### config.mk
export PLATFORM = ihp-sg13g2
export DESIGN_NAME = axi4_lite_write_regfile_flat
export DESIGN_NICKNAME = d
export VERILOG_FILES = /design/src/rtl/axi4_lite_write_regfile_if.sv /design/src/rtl/axi4_lite_write_regfile.sv /design/src/flat_wrapper.sv
export SDC_FILE = /design/constraint.sdc
export NUM_CORES = 1
export LEC_CHECK = 0
export BUFFER_PORTS_ARGS = -buffer_cell sg13g2_buf_2
export CAP_MARGIN = 5
export CORE_ASPECT_RATIO = 1.25
export CORE_MARGIN = 20
export CORE_UTILIZATION = 50
export CTS_CLUSTER_DIAMETER = 150
export CTS_CLUSTER_SIZE = 4
export DETAILED_ROUTE_END_ITERATION = 6
export GPL_TIMING_DRIVEN = 0
export PLACE_DENSITY = 0.77
export SLEW_MARGIN = 20
export SYNTH_ARGS = -nofsm -noshare
export SYNTH_HDL_FRONTEND = slang
export SYNTH_SLANG_ARGS = --single-unit
### constraint.sdc
create_clock -name clk_i -period 1.4 [get_ports clk_i]
set_input_delay 0.28 -clock clk_i [delete_from_list [all_inputs] [get_ports clk_i]]
set_output_delay 0.28 -clock clk_i [all_outputs]
set_load 0.01 [all_outputs]
### src/rtl/axi4_lite_write_regfile_if.sv
// AXI4-Lite write-channel bundle (AW, W, B) between the interconnect and
// the register-file slave. Signal names carry the direction as seen from
// the slave.
interface axi4_lite_write_regfile_if #(
    parameter int ADDR_WIDTH = 5,
    parameter int DATA_SIZE  = 32
);
    logic [ADDR_WIDTH-1:0]    write_address_i;
    logic                     write_address_valid_i;
    logic                     write_address_ready_o;
    logic [DATA_SIZE-1:0]     write_data_i;
    logic [DATA_SIZE/8-1:0]   write_data_strb_i;
    logic                     write_data_valid_i;
    logic                     write_data_ready_o;
    logic [1:0]               write_response_o;
    logic                     write_response_valid_o;
    logic                     write_response_ready_i;

    modport master (
        output write_address_i, write_address_valid_i,
        input  write_address_ready_o,
        output write_data_i, write_data_strb_i, write_data_valid_i,
        input  write_data_ready_o,
        input  write_response_o, write_response_valid_o,
        output write_response_ready_i
    );

    modport slave (
        input  write_address_i, write_address_valid_i,
        output write_address_ready_o,
        input  write_data_i, write_data_strb_i, write_data_valid_i,
        output write_data_ready_o,
        output write_response_o, write_response_valid_o,
        input  write_response_ready_i
    );
endinterface

### src/rtl/axi4_lite_write_regfile.sv
// AXI4-Lite write slave with a byte-strobed register file. AW and W are
// captured independently into one-entry holding registers; once both are
// held the write is decoded (DECERR / SLVERR / OKAY) and committed in a
// single cycle, then the response is offered on B until accepted.
module axi4_lite_write_regfile #(
    parameter int               DEPTH      = 4,
    parameter int               DATA_SIZE  = 32,
    parameter int               ADDR_WIDTH = $clog2(DEPTH*DATA_SIZE/8) + 1,
    parameter logic [DEPTH-1:0] RO_MASK    = '0
) (
    input  logic                         clk_i,
    input  logic                         rst_clk_i,
    axi4_lite_write_regfile_if.slave     bus,
    output logic [DEPTH*DATA_SIZE-1:0]   registers_o,
    output logic                         write_event_o,
    output logic [$clog2(DEPTH)-1:0]     write_index_o,
    output logic [DATA_SIZE/8-1:0]       write_enable_o
);
    localparam int NB    = DATA_SIZE / 8;
    localparam int OFF   = $clog2(NB);
    localparam int IDX_W = $clog2(DEPTH);

    localparam logic [1:0] RESP_OKAY   = 2'b00;
    localparam logic [1:0] RESP_SLVERR = 2'b10;
    localparam logic [1:0] RESP_DECERR = 2'b11;

    localparam logic [ADDR_WIDTH-1:0] DEPTH_A = ADDR_WIDTH'(DEPTH);

    // One-hot: each state owns exactly one flop.
    typedef enum logic [2:0] {
        ST_COLLECT  = 3'b001,
        ST_COMMIT   = 3'b010,
        ST_RESPONSE = 3'b100
    } state_t;

    // Response code for a captured address; the first matching rule wins.
    function automatic logic [1:0] decode_resp(input logic [ADDR_WIDTH-1:0] addr);
        logic [ADDR_WIDTH-1:0] word;
        logic [IDX_W-1:0]      idx;
        word = addr >> OFF;
        idx  = IDX_W'(word);
        if (word >= DEPTH_A) begin
            decode_resp = RESP_DECERR;
        end else if (addr[OFF-1:0] != {OFF{1'b0}}) begin
            decode_resp = RESP_SLVERR;
        end else if (RO_MASK[idx]) begin
            decode_resp = RESP_SLVERR;
        end else begin
            decode_resp = RESP_OKAY;
        end
    endfunction

    // Byte-lane merge: strobed lanes take new data, the rest keep old data.
    function automatic logic [DATA_SIZE-1:0] merge_bytes(
        input logic [DATA_SIZE-1:0] old_v,
        input logic [DATA_SIZE-1:0] new_v,
        input logic [NB-1:0]        strb
    );
        logic [DATA_SIZE-1:0] res;
        res = old_v;
        for (int k = 0; k < NB; k++) begin
            if (strb[k]) begin
                res[k*8 +: 8] = new_v[k*8 +: 8];
            end else begin
                res[k*8 +: 8] = old_v[k*8 +: 8];
            end
        end
        return res;
    endfunction

    state_t                 state_q;
    logic                   aw_full_q;
    logic                   w_full_q;
    logic [ADDR_WIDTH-1:0]  addr_q;
    logic [DATA_SIZE-1:0]   data_q;
    logic [NB-1:0]          strb_q;
    logic                   aw_ready_q;
    logic                   w_ready_q;
    logic                   bvalid_q;
    logic [1:0]             resp_q;
    logic                   event_q;
    logic [IDX_W-1:0]       index_q;
    logic [NB-1:0]          enable_q;
    logic [DATA_SIZE-1:0]   regs_q [DEPTH];

    logic                   aw_hs_s;
    logic                   w_hs_s;
    logic                   aw_full_d;
    logic                   w_full_d;
    logic [IDX_W-1:0]       word_idx_s;
    logic [1:0]             resp_d;
    logic [DATA_SIZE-1:0]   merged_d;

    // Handshakes, next-cycle holding state, and decode of the held write.
    always_comb begin
        aw_hs_s    = aw_ready_q & bus.write_address_valid_i;
        w_hs_s     = w_ready_q & bus.write_data_valid_i;
        aw_full_d  = aw_full_q | aw_hs_s;
        w_full_d   = w_full_q | w_hs_s;
        word_idx_s = IDX_W'(addr_q >> OFF);
        resp_d     = decode_resp(addr_q);
        merged_d   = merge_bytes(regs_q[word_idx_s], data_q, strb_q);
    end

    // Control FSM with holding registers, register file and registered outputs.
    always_ff @(posedge clk_i) begin
        if (rst_clk_i) begin
            state_q    <= ST_COLLECT;
            aw_full_q  <= 1'b0;
            w_full_q   <= 1'b0;
            addr_q     <= '0;
            data_q     <= '0;
            strb_q     <= '0;
            aw_ready_q <= 1'b0;
            w_ready_q  <= 1'b0;
            bvalid_q   <= 1'b0;
            resp_q     <= RESP_OKAY;
            event_q    <= 1'b0;
            index_q    <= '0;
            enable_q   <= '0;
            for (int i = 0; i < DEPTH; i++) begin
                regs_q[i] <= '0;
            end
        end else begin
            event_q <= 1'b0;
            case (state_q)
                ST_COLLECT: begin
                    if (aw_hs_s) begin
                        addr_q    <= bus.write_address_i;
                        aw_full_q <= 1'b1;
                    end
                    if (w_hs_s) begin
                        data_q   <= bus.write_data_i;
                        strb_q   <= bus.write_data_strb_i;
                        w_full_q <= 1'b1;
                    end
                    // Counting this cycle's handshakes lets a same-cycle AW+W
                    // reach COMMIT without a wasted cycle.
                    if (aw_full_d && w_full_d) begin
                        state_q    <= ST_COMMIT;
                        aw_ready_q <= 1'b0;
                        w_ready_q  <= 1'b0;
                    end else begin
                        aw_ready_q <= ~aw_full_d;
                        w_ready_q  <= ~w_full_d;
                    end
                end
                ST_COMMIT: begin
                    resp_q   <= resp_d;
                    bvalid_q <= 1'b1;
                    state_q  <= ST_RESPONSE;
                    if (resp_d == RESP_OKAY) begin
                        regs_q[word_idx_s] <= merged_d;
                        event_q            <= 1'b1;
                        index_q            <= word_idx_s;
                        enable_q           <= strb_q;
                    end
                end
                ST_RESPONSE: begin
                    if (bus.write_response_ready_i) begin
                        bvalid_q   <= 1'b0;
                        aw_full_q  <= 1'b0;
                        w_full_q   <= 1'b0;
                        aw_ready_q <= 1'b1;
                        w_ready_q  <= 1'b1;
                        state_q    <= ST_COLLECT;
                    end
                end
                default: begin
                    state_q    <= ST_COLLECT;
                    aw_full_q  <= 1'b0;
                    w_full_q   <= 1'b0;
                    aw_ready_q <= 1'b0;
                    w_ready_q  <= 1'b0;
                    bvalid_q   <= 1'b0;
                end
            endcase
        end
    end

    assign bus.write_address_ready_o  = aw_ready_q;
    assign bus.write_data_ready_o     = w_ready_q;
    assign bus.write_response_o       = resp_q;
    assign bus.write_response_valid_o = bvalid_q;
    assign write_event_o              = event_q;
    assign write_index_o              = index_q;
    assign write_enable_o             = enable_q;

    for (genvar g = 0; g < DEPTH; g++) begin : g_flat
        assign registers_o[g*DATA_SIZE +: DATA_SIZE] = regs_q[g];
    end
endmodule

### src/flat_wrapper.sv
// flat-port wrapper written by rule: the top's interface ports become plain ports
module axi4_lite_write_regfile_flat 
#(
    parameter int               DEPTH      = 4,
    parameter int               DATA_SIZE  = 32,
    parameter int               ADDR_WIDTH = $clog2(DEPTH*DATA_SIZE/8) + 1,
    parameter logic [DEPTH-1:0] RO_MASK    = '0
)
  (clk_i, rst_clk_i, registers_o, write_event_o, write_index_o, write_enable_o, bus_write_address_i, bus_write_address_valid_i, bus_write_address_ready_o, bus_write_data_i, bus_write_data_strb_i, bus_write_data_valid_i, bus_write_data_ready_o, bus_write_response_o, bus_write_response_valid_o, bus_write_response_ready_i);
  axi4_lite_write_regfile_if #(.ADDR_WIDTH(ADDR_WIDTH), .DATA_SIZE(DATA_SIZE)) bus_i ();
  input  logic clk_i;
  input  logic rst_clk_i;
  output logic [DEPTH*DATA_SIZE-1:0] registers_o;
  output logic write_event_o;
  output logic [$clog2(DEPTH)-1:0] write_index_o;
  output logic [DATA_SIZE/8-1:0] write_enable_o;
  input wire logic [$bits(bus_i.write_address_i)-1:0] bus_write_address_i;
  input wire logic [$bits(bus_i.write_address_valid_i)-1:0] bus_write_address_valid_i;
  output wire logic [$bits(bus_i.write_address_ready_o)-1:0] bus_write_address_ready_o;
  input wire logic [$bits(bus_i.write_data_i)-1:0] bus_write_data_i;
  input wire logic [$bits(bus_i.write_data_strb_i)-1:0] bus_write_data_strb_i;
  input wire logic [$bits(bus_i.write_data_valid_i)-1:0] bus_write_data_valid_i;
  output wire logic [$bits(bus_i.write_data_ready_o)-1:0] bus_write_data_ready_o;
  output wire logic [$bits(bus_i.write_response_o)-1:0] bus_write_response_o;
  output wire logic [$bits(bus_i.write_response_valid_o)-1:0] bus_write_response_valid_o;
  input wire logic [$bits(bus_i.write_response_ready_i)-1:0] bus_write_response_ready_i;
  assign bus_i.write_address_i = bus_write_address_i;
  assign bus_i.write_address_valid_i = bus_write_address_valid_i;
  assign bus_write_address_ready_o = bus_i.write_address_ready_o;
  assign bus_i.write_data_i = bus_write_data_i;
  assign bus_i.write_data_strb_i = bus_write_data_strb_i;
  assign bus_i.write_data_valid_i = bus_write_data_valid_i;
  assign bus_write_data_ready_o = bus_i.write_data_ready_o;
  assign bus_write_response_o = bus_i.write_response_o;
  assign bus_write_response_valid_o = bus_i.write_response_valid_o;
  assign bus_i.write_response_ready_i = bus_write_response_ready_i;
  axi4_lite_write_regfile #(.DEPTH(DEPTH), .DATA_SIZE(DATA_SIZE), .ADDR_WIDTH(ADDR_WIDTH), .RO_MASK(RO_MASK)) u_core (.clk_i(clk_i), .rst_clk_i(rst_clk_i), .bus(bus_i), .registers_o(registers_o), .write_event_o(write_event_o), .write_index_o(write_index_o), .write_enable_o(write_enable_o));
endmodule
==> summary.md, run 1 <==
| Metric | Value |
|---|---|
| Ports | `186` |
| GRT Overall Usage | `10.0%` |
| Setup WS post-layout | `0.0107 ns` |
| Core ar. | `30600 µm²` |
| Register area | `9110 µm²` |
| Synth top area share | `57.6%` |
| Dpl cell area | `19200 µm²` |
| Most common library cells after synthesis | `dfrbpq_1 (186), nor2b_1 (165), mux2_1 (129)` |
| Crit path max-delay cell type | `and3_2` |
| First-pass GRT wire length | `53000 µm` |
| VDD IR max | `6.22 mV` |
| Worst Hold Class | `in2reg` |
| Violated checks | `fanout limit` |
| Die width | `199 µm` |
| Crit path time final | `1.39 ns` |
| N_taps | `0` |
| Multi-input gate area | `6020 µm²` |
| DR iter-0 viols | `335` |
| Type of origin of the critical path | `register` |
| Pins over their fanout limit | `1` |
| Max clock buf depth | `3` |
| DIE HEIGHT | `239 µm` |
| Antenna Violating Nets Remaining | `0` |
| F_max | `720 MHz` |
| Actual slew at the worst max-slew pin | `0.257 ns` |
| Worst path required time | `1.65 ns` |
| Layout Skew | `0.0170 ns` |
| Relative slew margins | `89.7%` |
| Crit-path max FO | `8` |
| Largest net degree at the start of global routing | `17` |
| #FFs+latches synth | `186` |
| Buffers on Ports | `185` |
| Synth top area cells | `dfrbpq_1 (58%), mux2_1 (15%), nor2b_1 (9.5%)` |
| Hold_buf cts | `0` |
| RSZ-0062 raised after global routing | `no` |
| Final Hold Slack | `0.0712 ns` |
| Ys Warns | `1` |
| Worst-path cell chain | `buf_2 -> buf_2 -> nor4_2 -> buf_8 -> buf_8 -> buf_8 -> buf_2 -> and3_2 -> mux2_1` |
| Max incr delay on CP | `0.20 ns` |
| Sequential share of the synthesized area | `57.6%` |
| Outcome | `finished, violations left` |
| Worst setup path class | `reg2reg` |
| TritonRoute pass-1 iters | `4` |
| Final instance area | `21000 µm²` |
| Vias | `6654` |
| Critical Path End Type | `register` |
| Post-synth cell types | `30` |
| Filler cell count | `1443` |
| Hpwl dp | `28400 µm` |
| Final Net Count | `1310` |
| Slew Viols, Final | `0` |
| Area delta synth->final | `32.6%` |
| Mapped Area | `15800 µm²` |
| CTS sink cnt | `186` |
| WP data arrival | `1.64 ns` |
| Max_cap viols | `0` |
| Setup TNS | `0 ns` |
| Final setup fails | `0` |
| Most frequent cell after synthesis | `dfrbpq_1` |
| H-tree lvl count | `5` |
| Via density | `5.25` |
| Vias in the first global route | `7106` |
| Cell family with most CP delay | `buffers and inverters` |
| Static leakage | `746 nW` |
| Area leader, netlist | `dfrbpq_1` |
| Placer congestion estimate | `0.527` |
| Worst-Skew Late Latency | `0.38 ns` |
| Clock root cell | `buf_8` |
| Final period util | `99.2%` |
| Fin. Hold Viols | `0` |
| Worst path buffer plus inverter count | `6` |
| Site Rows | `51` |
| Clock slew at reported path FFs | `0.03 ns` |
| Top_reg_cell synth | `dfrbpq_1` |
| Initial antenna violation count | `0` |
| Initial Utilization | `51.6%` |
| # diodes | `0` |
| Die area | `47500 µm²` |
| Syn Inst Count | `791` |
| PwrDens | `618 nW/µm²` |
| CTS Buf Count | `49` |
| DRC violations left | `0` |
| Syn avg cell area | `20.0 µm²` |
| Global route total overflow | `0` |
| CTS tree | `built` |
| Routed wire per std cell | `28.1 µm` |
| Fraction of layout cells with a size suffix above 1 | `26.3%` |
| Dpl ws | `-0.561 ns` |
| Total wire length | `35700 µm` |
==> stage by stage <==
| step | instances | util, % | total power [W] |
|---|---|---|---|
| 3_5_place_dp | 1205 | 62.5 | 0.00791 |
| 3_3_place_gp | 1161 | 61.5 | 0.00786 |
| 5_1_grt | 1268 | 68.5 | 0.0133 |
| 6_report | 1268 | 68.5 | 0.0130 |
| 4_1_cts | 1267 | 68.0 | 0.0130 |
| 2_1_floorplan | 976 | - | 0.00770 |
==> state kept, by name (all words and copies together), names as in the netlist <==
| name | count |
|---|---|
| u_core.regs_q | 128 |
| u_core.data_q | 32 |
| u_core.addr_q | 5 |
| u_core.strb_q | 4 |
| u_core.write_enable_o | 4 |
| u_core.state_q | 3 |
| u_core.bus.write_response_o | 2 |
| u_core.write_index_o | 2 |
| u_core.aw_full_q | 1 |
| u_core.bus.write_address_ready_o | 1 |
| u_core.bus.write_data_ready_o | 1 |
| u_core.bus.write_response_valid_o | 1 |
| u_core.w_full_q | 1 |
| u_core.write_event_o | 1 |
==> final timing paths <==
path,startpoint,end,slack [ns],cells past startpoint
worst min register to register,u_core.write_enable_o[3],u_core.write_enable_o[3],0.30,2
worst max-delay path,u_core.state_q[2],u_core.regs_q[2][13],0.01,9
worst min-delay path,bus_write_data_i[1],u_core.data_q[1],0.07,3
worst max register to register,u_core.state_q[2],u_core.regs_q[2][13],0.01,9
==> cell usage in the layout, fill, tap and decap left out, drive strengths merged <==
cell type	netlist	final
a21o	2	2
a21oi	51	51
a221oi	2	2
and2	1	1
and3	33	33
buf	68	354
dfrbpq	186	186
inv	4	10
mux2	129	129
nand2	95	95
nand2b	8	8
nand3	7	7
nand3b	1	1
nand4	6	6
nor2	10	10
nor2b	165	165
nor3	9	9
nor4	3	3
o21ai	6	6
or2	1	1
or3	2	2
or4	1	1
tiehi	1	186
==> power by group <==
group | internal [W] | switching (W) | total, W
logic | 0.000218 | 0.000341 | 0.000559
clock network | 0.00340 | 0.00165 | 0.00505
registers | 0.00731 | 0.0000377 | 0.00734
total | 0.0109 | 0.00203 | 0.0130
==> cell families (layout without fill, tap and decap cells) <==
| family | after synthesis | after routing | share of synthesized area, % |
|---|---|---|---|
| compound gates | 61 | 61 | 3.61 |
| buf+inv | 72 | 364 | 4.34 |
| flops | 186 | 186 | 57.6 |
| mux | 129 | 129 | 14.8 |
| other cells | 1 | 186 | 0.0459 |
| simple gates | 342 | 342 | 19.6 |
==> repair_timing <==
item,CTS,global route
gates resized for setup,24,23
setup buffers,7,1
pin swaps,3,1
cloned,0,0
setup endpoints to repair,164,136
hold endpoints to repair,0,0
==> final cells by class <==
class                           instances  area share [%]
Clock inverter                          6           0.156
Clock buffer                           49            7.17
Multi-Input combinational cell        532            28.7
Buffer                                 68            3.37
Timing Repair Buffer                  237            10.6
Sequential cell                       186            43.5
Inverter                                4           0.104
Tie cell                              186            6.44
==> per-layer routing <==
layer | vias up | routed length (µm) | GRT usage, %
Metal5 | - | 0 | 0
Metal4 | 0 | 769 | 0.174
Metal3 | 122 | 15500 | 15.5
Metal2 | 2989 | 19400 | 25.4
Metal1 | 3543 | - | -
==> tightest hold or removal path: stages <==
cell,delay (ns)
buf_2,0.06
nand2_1,0.03
a21oi_1,0.05
Power figures use the tool's default switching activity.
==> run 2: changes to the inputs <==
RECOVER_POWER = 100   (was default)
==> run 2 against run 1 <==
  * The flow still finishes with violations (fanout limit)
  * Sequential power about the same
  * First-iteration DRC count shrank 0.60%
  * Combinational power decreased by 1%
  * Cell count unchanged
  * Clock power about the same
  * Critical path type unchanged
  * Non-clock buffer count unchanged
  * Clock skew down 0.0024 ns
  * Worst hold slack improved by 0.0020 ns
==> summary.md, run 2 (synthesis results as in run 1) <==
| Metric | Value |
|---|---|
| Worst path required time | `1.65 ns (about the same)` |
| Static leakage | `741 nW (was 746 nW)` |
| Buffers on Ports | `185 (unchanged)` |
| F_max | `723 MHz (was 720 MHz)` |
| # diodes | `0 (unchanged)` |
| Clock root cell | `buf_8 (unchanged)` |
| Largest net degree at the start of global routing | `17 (unchanged)` |
| Initial Utilization | `51.6% (unchanged)` |
| Routed wire per std cell | `28.1 µm (about the same)` |
| Max incr delay on CP | `0.20 ns (about the same)` |
| First-pass GRT wire length | `53000 µm (unchanged)` |
| Non-Filler Instances | `1268 (unchanged)` |
| Worst-path cell chain | `buf_2 -> buf_2 -> nor4_2 -> buf_8 -> buf_8 -> buf_8 -> buf_2 -> and3_2 -> mux2_1 (unchanged)` |
| Outcome | `finished, violations left (unchanged)` |
| Pwr Total | `0.0129 W (was 0.0130 W)` |
| Crit path max-delay cell type | `and3_2 (unchanged)` |
| Vias in the first global route | `7106 (unchanged)` |
| Die width | `199 µm (unchanged)` |
| Actual slew at the worst max-slew pin | `0.269 ns (was 0.257 ns)` |
| Ports | `186 (unchanged)` |
| Register area | `9110 µm² (unchanged)` |
| Slew Viols, Final | `0 (unchanged)` |
| Initial antenna violation count | `0 (unchanged)` |
| Relative slew margins | `89.3% (was 89.7%)` |
| Commonest non-fill, non-tap cell in the layout | `buf_1 (was buf_2)` |
| Final setup fails | `0 (unchanged)` |
| DRC violations left | `0 (unchanged)` |
| DIE HEIGHT | `239 µm (unchanged)` |
| Worst-Skew Late Latency | `0.38 ns (about the same)` |
| Violated checks | `fanout limit (unchanged)` |
| Fin. Hold Viols | `0 (unchanged)` |
| Type of origin of the critical path | `register (unchanged)` |
| DR iter-0 viols | `333 (was 335)` |
| H-tree lvl count | `5 (unchanged)` |
| Die area | `47500 µm² (unchanged)` |
| PwrDens | `626 nW/µm² (was 618 nW/µm²)` |
| Dpl cells | `1205 (unchanged)` |
| Worst Hold Class | `in2reg (unchanged)` |
| Largest register by flop count | `u_core.regs_q (unchanged)` |
| Global route total overflow | `0 (unchanged)` |
| TritonRoute pass-1 iters | `4 (unchanged)` |
| CTS tree | `built (unchanged)` |
| N_taps | `0 (unchanged)` |
| Clock slew at reported path FFs | `0.03 ns (about the same)` |
| Fraction of layout cells with a size suffix above 1 | `13.7% (was 26.3%)` |
| Final Net Count | `1310 (unchanged)` |
| Filler cell count | `1524 (was 1443)` |
| Final period util | `98.8% (was 99.2%)` |
| GRT Overall Usage | `10.0% (unchanged)` |
| Hpwl dp | `28400 µm (unchanged)` |
| Site Rows | `51 (unchanged)` |
| CTS Buf Count | `49 (unchanged)` |
| Area delta synth->final | `30.9% (was 32.6%)` |
| CTS sink cnt | `186 (unchanged)` |
| Placer congestion estimate | `0.527 (unchanged)` |
| Max reg flops | `128 (unchanged)` |
| Antenna Violating Nets Remaining | `0 (unchanged)` |
| Via density | `5.23 (was 5.25)` |
| Setup TNS | `0 ns (unchanged)` |
| Most frequent cells in the layout | `buf_1 (199), dfrbpq_1 (186), tiehi (186) (was buf_2 (218), dfrbpq_1 (186), tiehi (186))` |
| Setup WS post-layout | `0.0165 ns (was 0.0107 ns)` |
| Max_cap viols | `0 (unchanged)` |
| VDD IR max | `11.1 mV (was 6.22 mV)` |
| WP data arrival | `1.64 ns (about the same)` |
| Crit-path max FO | `8 (unchanged)` |
| Dpl ws | `-0.561 ns (unchanged)` |
| Pins over their fanout limit | `1 (unchanged)` |
| Total wire length | `35600 µm (was 35700 µm)` |
| Critical Path End Type | `register (unchanged)` |
| Hold_buf cts | `0 (unchanged)` |
| Regs by FF count | `u_core.regs_q x128, u_core.data_q x32, u_core.addr_q x5 (unchanged)` |
| Multi-input gate area | `6020 µm² (unchanged)` |
| Core ar. | `30600 µm² (unchanged)` |
| Vias | `6626 (was 6654)` |
| Layout Skew | `0.0146 ns (was 0.0170 ns)` |
| Max clock buf depth | `3 (unchanged)` |
| Worst setup path class | `reg2reg (unchanged)` |
| Crit path time final | `1.38 ns (was 1.39 ns)` |
| RSZ-0062 raised after global routing | `no (unchanged)` |
## run 2: cell types whose count changed in the layout (fill, tap and decap cells not counted)
cell    change
and3_1     +16
buf_2     -140
and3_2     -16
buf_4       -3
buf_1     +143
## run 2: timing repair
action / in CTS / in global routing
resized for setup: 24 / 23
setup endpoints to repair: 164 / 136
pin swaps: 3 / 1
setup buffers: 7 / 1
## run 2: path summary, 6_finish.rpt
check | startpoint | end | slack (ns) | cells after the start
max | u_core.state_q[2] | u_core.regs_q[2][13] | 0.02 | 9
min | bus_write_data_i[1] | u_core.data_q[1] | 0.07 | 3
max reg2reg | u_core.state_q[2] | u_core.regs_q[2][13] | 0.02 | 9
min reg2reg | u_core.write_enable_o[3] | u_core.write_enable_o[3] | 0.29 | 2
## run 2: final cells by class
type / instances / share of cell area, %
multi-input combinational: 532 / 29.1
inverter: 4 / 0.105
clock buffer: 49 / 7.27
sequential: 186 / 44.0
clock inverter: 6 / 0.158
timing repair buffer: 237 / 9.48
tie: 186 / 6.52
buffer: 68 / 3.37
## run 2: stage by stage
step | util (%) | area [µm²] | hold slack, ns
2_1_floorplan | - | 17200 | 0.284
3_3_place_gp | 61.5 | 18800 | 0.287
3_5_place_dp | 62.5 | 19200 | 0.286
4_1_cts | 68.0 | 20800 | 0.0416
5_1_grt | 67.6 | 20700 | 0.0126
6_report | 67.6 | 20700 | 0.0732
## run 2: routing by layer
layer	GRT usage (%)	vias up	wire length, µm
Metal1	-	3542	-
Metal2	25.4	2950	19000
Metal3	15.5	134	15500
Metal4	0.174	0	1100
Metal5	0	-	0
## run 2: where the power goes
part / internal (W) / switching (W) / total (W)
combinational: 0.000213 / 0.000338 / 0.000551
clock: 0.00340 / 0.00165 / 0.00505
sequential: 0.00731 / 0.0000373 / 0.00734
total: 0.0109 / 0.00203 / 0.0129
## run 2: critical path: cells and delay by family (launching register included)
kind	cells	cell delay, ns
buffers and inverters	6	0.60
and+or+nand+nor	2	0.37
DFF	1	0.19
muxes	1	0.12
==> run 3: changes to the inputs <==
CORE_UTILIZATION = 40   (was 50)
PLACE_DENSITY = default   (was 0.77)
PLACE_DENSITY_LB_ADDON = 0.25   (was default)
SETUP_SLACK_MARGIN = 0.4   (was default)
==> run 3 against run 2 <==
  * The flow still finishes with violations (fanout limit)
  * Power grew 3.0%
  * Cell count is 3.8% higher
  * Clock-buffer cell count rose by 1
  * Cell area is 10% higher
  * Sequential power about the same
  * Fmax grew 7.7%
  * Clock power increased by 1%
  * Via count rose by 2.0%
  * Setup slack gained 0.099 ns
  * First-iteration DRC count decreased by 27%
==> summary.md, run 3 (synthesis results as in run 1) <==
| Metric | Value |
|---|---|
| Outcome | `finished, violations left (unchanged)` |
| Violated checks | `fanout limit (unchanged)` |
| Vias | `6756 (was 6626)` |
| Layout Skew | `0.0124 ns (was 0.0146 ns)` |
| Critical Path End Type | `register (unchanged)` |
| Final Net Count | `1357 (was 1310)` |
| Total wire length | `38500 µm (was 35600 µm)` |
| Clock slew at reported path FFs | `0.03 ns (about the same)` |
| Final setup fails | `0 (unchanged)` |
| Worst-path cell chain | `buf_1 -> buf_8 -> nand2b_1 -> buf_8 -> or3_1 -> buf_8 -> buf_16 -> buf_2 -> buf_16 -> nand2_1 -> a21oi_2 (was buf_2 -> buf_2 -> nor4_2 -> buf_8 -> buf_8 -> buf_8 -> buf_2 -> and3_2 -> mux2_1)` |
| Static leakage | `1170 nW (was 741 nW)` |
| GRT Overall Usage | `8.92% (was 10.0%)` |
| Relative slew margins | `89.1% (was 89.3%)` |
| Crit path max-delay cell type | `dfrbpq_1 (was and3_2)` |
| Worst Hold Class | `in2reg (unchanged)` |
| Hpwl dp | `29300 µm (was 28400 µm)` |
| DIE HEIGHT | `262 µm (was 239 µm)` |
| Type of origin of the critical path | `register (unchanged)` |
| Hold_buf cts | `0 (unchanged)` |
| Via density | `5.13 (was 5.23)` |
| Max clock buf depth | `3 (unchanged)` |
| Worst-Skew Late Latency | `0.38 ns (about the same)` |
| Crit-path max FO | `8 (unchanged)` |
| Initial antenna violation count | `0 (unchanged)` |
| Max reg flops | `128 (unchanged)` |
| RSZ-0062 raised after global routing | `yes (was no)` |
| Commonest non-fill, non-tap cell in the layout | `buf_1 (unchanged)` |
| Setup TNS | `0 ns (unchanged)` |
| F_max | `779 MHz (was 723 MHz)` |
| N_taps | `0 (unchanged)` |
| Sequential power share | `55.2% (was 56.7%)` |
| Regs by FF count | `u_core.regs_q x128, u_core.data_q x32, u_core.addr_q x5 (unchanged)` |
| WP data arrival | `1.54 ns (was 1.64 ns)` |
| DR iter-0 viols | `244 (was 333)` |
| Sw Pwr | `0.00217 W (was 0.00203 W)` |
| PwrDens | `584 nW/µm² (was 626 nW/µm²)` |
| Actual slew at the worst max-slew pin | `0.273 ns (was 0.269 ns)` |
| Non-Filler Instances | `1316 (was 1268)` |
| Die area | `57100 µm² (was 47500 µm²)` |
| Dpl ws | `-0.678 ns (was -0.561 ns)` |
| Worst path required time | `1.65 ns (about the same)` |
| CTS sink cnt | `186 (unchanged)` |
| CTS Buf Count | `49 (unchanged)` |
| First-pass GRT wire length | `56300 µm (was 53000 µm)` |
| Worst path buffer plus inverter count | `7 (was 6)` |
| Placer congestion estimate | `0.529 (was 0.527)` |
| Crit path time final | `1.28 ns (was 1.38 ns)` |
| Slew Viols, Final | `0 (unchanged)` |
| Power Internal | `0.0112 W (was 0.0109 W)` |
| TritonRoute pass-1 iters | `4 (unchanged)` |
| Vias in the first global route | `7326 (was 7106)` |
| Buffers on Ports | `185 (unchanged)` |
| Initial Utilization | `40.6% (was 51.6%)` |
| Site Rows | `58 (was 51)` |
| Routed wire per std cell | `29.2 µm (was 28.1 µm)` |
| Core ar. | `38900 µm² (was 30600 µm²)` |
| Largest register by flop count | `u_core.regs_q (unchanged)` |
| CTS tree | `built (unchanged)` |
| # diodes | `0 (unchanged)` |
| Largest net degree at the start of global routing | `17 (unchanged)` |
| VDD IR max | `10.0 mV (was 11.1 mV)` |
| Die width | `218 µm (was 199 µm)` |
| DRC violations left | `0 (unchanged)` |
| Global route total overflow | `0 (unchanged)` |
| Worst setup path class | `reg2reg (unchanged)` |
| Max_cap viols | `0 (unchanged)` |
| Combinational group share of total power | `6.6% (was 4.3%)` |
| Max incr delay on CP | `0.18 ns (was 0.20 ns)` |
| Most frequent cells in the layout | `buf_1 (201), tiehi (186), nor2b_1 (164) (was buf_1 (199), dfrbpq_1 (186), tiehi (186))` |
| Final Hold Slack | `0.0755 ns (was 0.0732 ns)` |
| H-tree lvl count | `5 (unchanged)` |
| Dpl cells | `1205 (unchanged)` |
| Clk pwr share | `38.3% (was 39.0%)` |
| Final period util | `91.7% (was 98.8%)` |
| Clock root cell | `buf_8 (unchanged)` |
| Fraction of layout cells with a size suffix above 1 | `26.3% (was 13.7%)` |
| Net Sw Frac | `16.2% (was 15.6%)` |
| Ports | `186 (unchanged)` |
| Most frequent CP cell | `buf_8` |
| Cell family with most CP delay | `buffers and inverters (unchanged)` |
| Setup WS post-layout | `0.116 ns (was 0.0165 ns)` |
| Area delta synth->final | `44.4% (was 30.9%)` |
| Pins over their fanout limit | `1 (unchanged)` |
| Antenna Violating Nets Remaining | `0 (unchanged)` |
| Fin. Hold Viols | `0 (unchanged)` |
==> run 3: per-layer routing <==
layer / vias to the layer above / global-route usage, % / wire length (µm)
Metal1: 3653 / - / -
Metal4: 0 / 0.0617 / 415
Metal3: 73 / 14.2 / 16900
Metal2: 3030 / 22.4 / 21200
Metal5: - / 0 / 0
==> run 3: power by group through the flow <==
stage | Sequential [W] | Clock [W] | Combinational (W)
floorplan | 0.00740 | 0 | 0.000317
global placement | 0.00741 | 0 | 0.000481
detailed placement | 0.00741 | 0 | 0.000536
CTS | 0.00735 | 0.00516 | 0.000859
global route | 0.00735 | 0.00539 | 0.000945
finish | 0.00735 | 0.00510 | 0.000877
==> run 3: through the flow <==
step / power [W] / util [%] / area [µm²]
4_1_cts: 0.0134 / 58.0 / 22600
3_5_place_dp: 0.00794 / 49.3 / 19200
5_1_grt: 0.0137 / 58.6 / 22800
6_report: 0.0133 / 58.6 / 22800
2_1_floorplan: 0.00771 / - / 17200
3_3_place_gp: 0.00789 / 48.5 / 18900
==> run 3: worst reg2reg max path, stage delays in order, from the launching register on <==
cell,delay [ns]
dfrbpq_1,0.18
buf_1,0.10
buf_8,0.09
nand2b_1,0.09
buf_8,0.10
or3_1,0.14
buf_8,0.09
buf_16,0.08
buf_2,0.11
buf_16,0.10
nand2_1,0.05
a21oi_2,0.05
==> run 3: repair_timing <==
item / CTS / global route
pin swaps: 58 / 19
setup buffers: 35 / 20
resized for setup: 238 / 112
endpoints found under the setup margin: 186 / 236
gates cloned: 0 / 0
==> run 3: final cells by class <==
cell class	count	area, µm²
clock buffer	50	1510
fill	2076	16100
timing repair buffer	284	3270
buffer	68	1070
clock inverter	6	32.7
tie	186	1350
multi-input combinational	532	6410
sequential	186	9170
inverter	4	21.8
==> run 3: final timing paths <==
path                     startpoint                end  slack [ns]  cells past startpoint
max               u_core.state_q[0]  u_core.data_q[30]        0.12                     11
min          bus_write_address_i[0]   u_core.addr_q[0]        0.08                      3
max reg2reg       u_core.state_q[0]  u_core.data_q[30]        0.12                     11
min reg2reg       u_core.data_q[29]  u_core.data_q[29]        0.30                      2
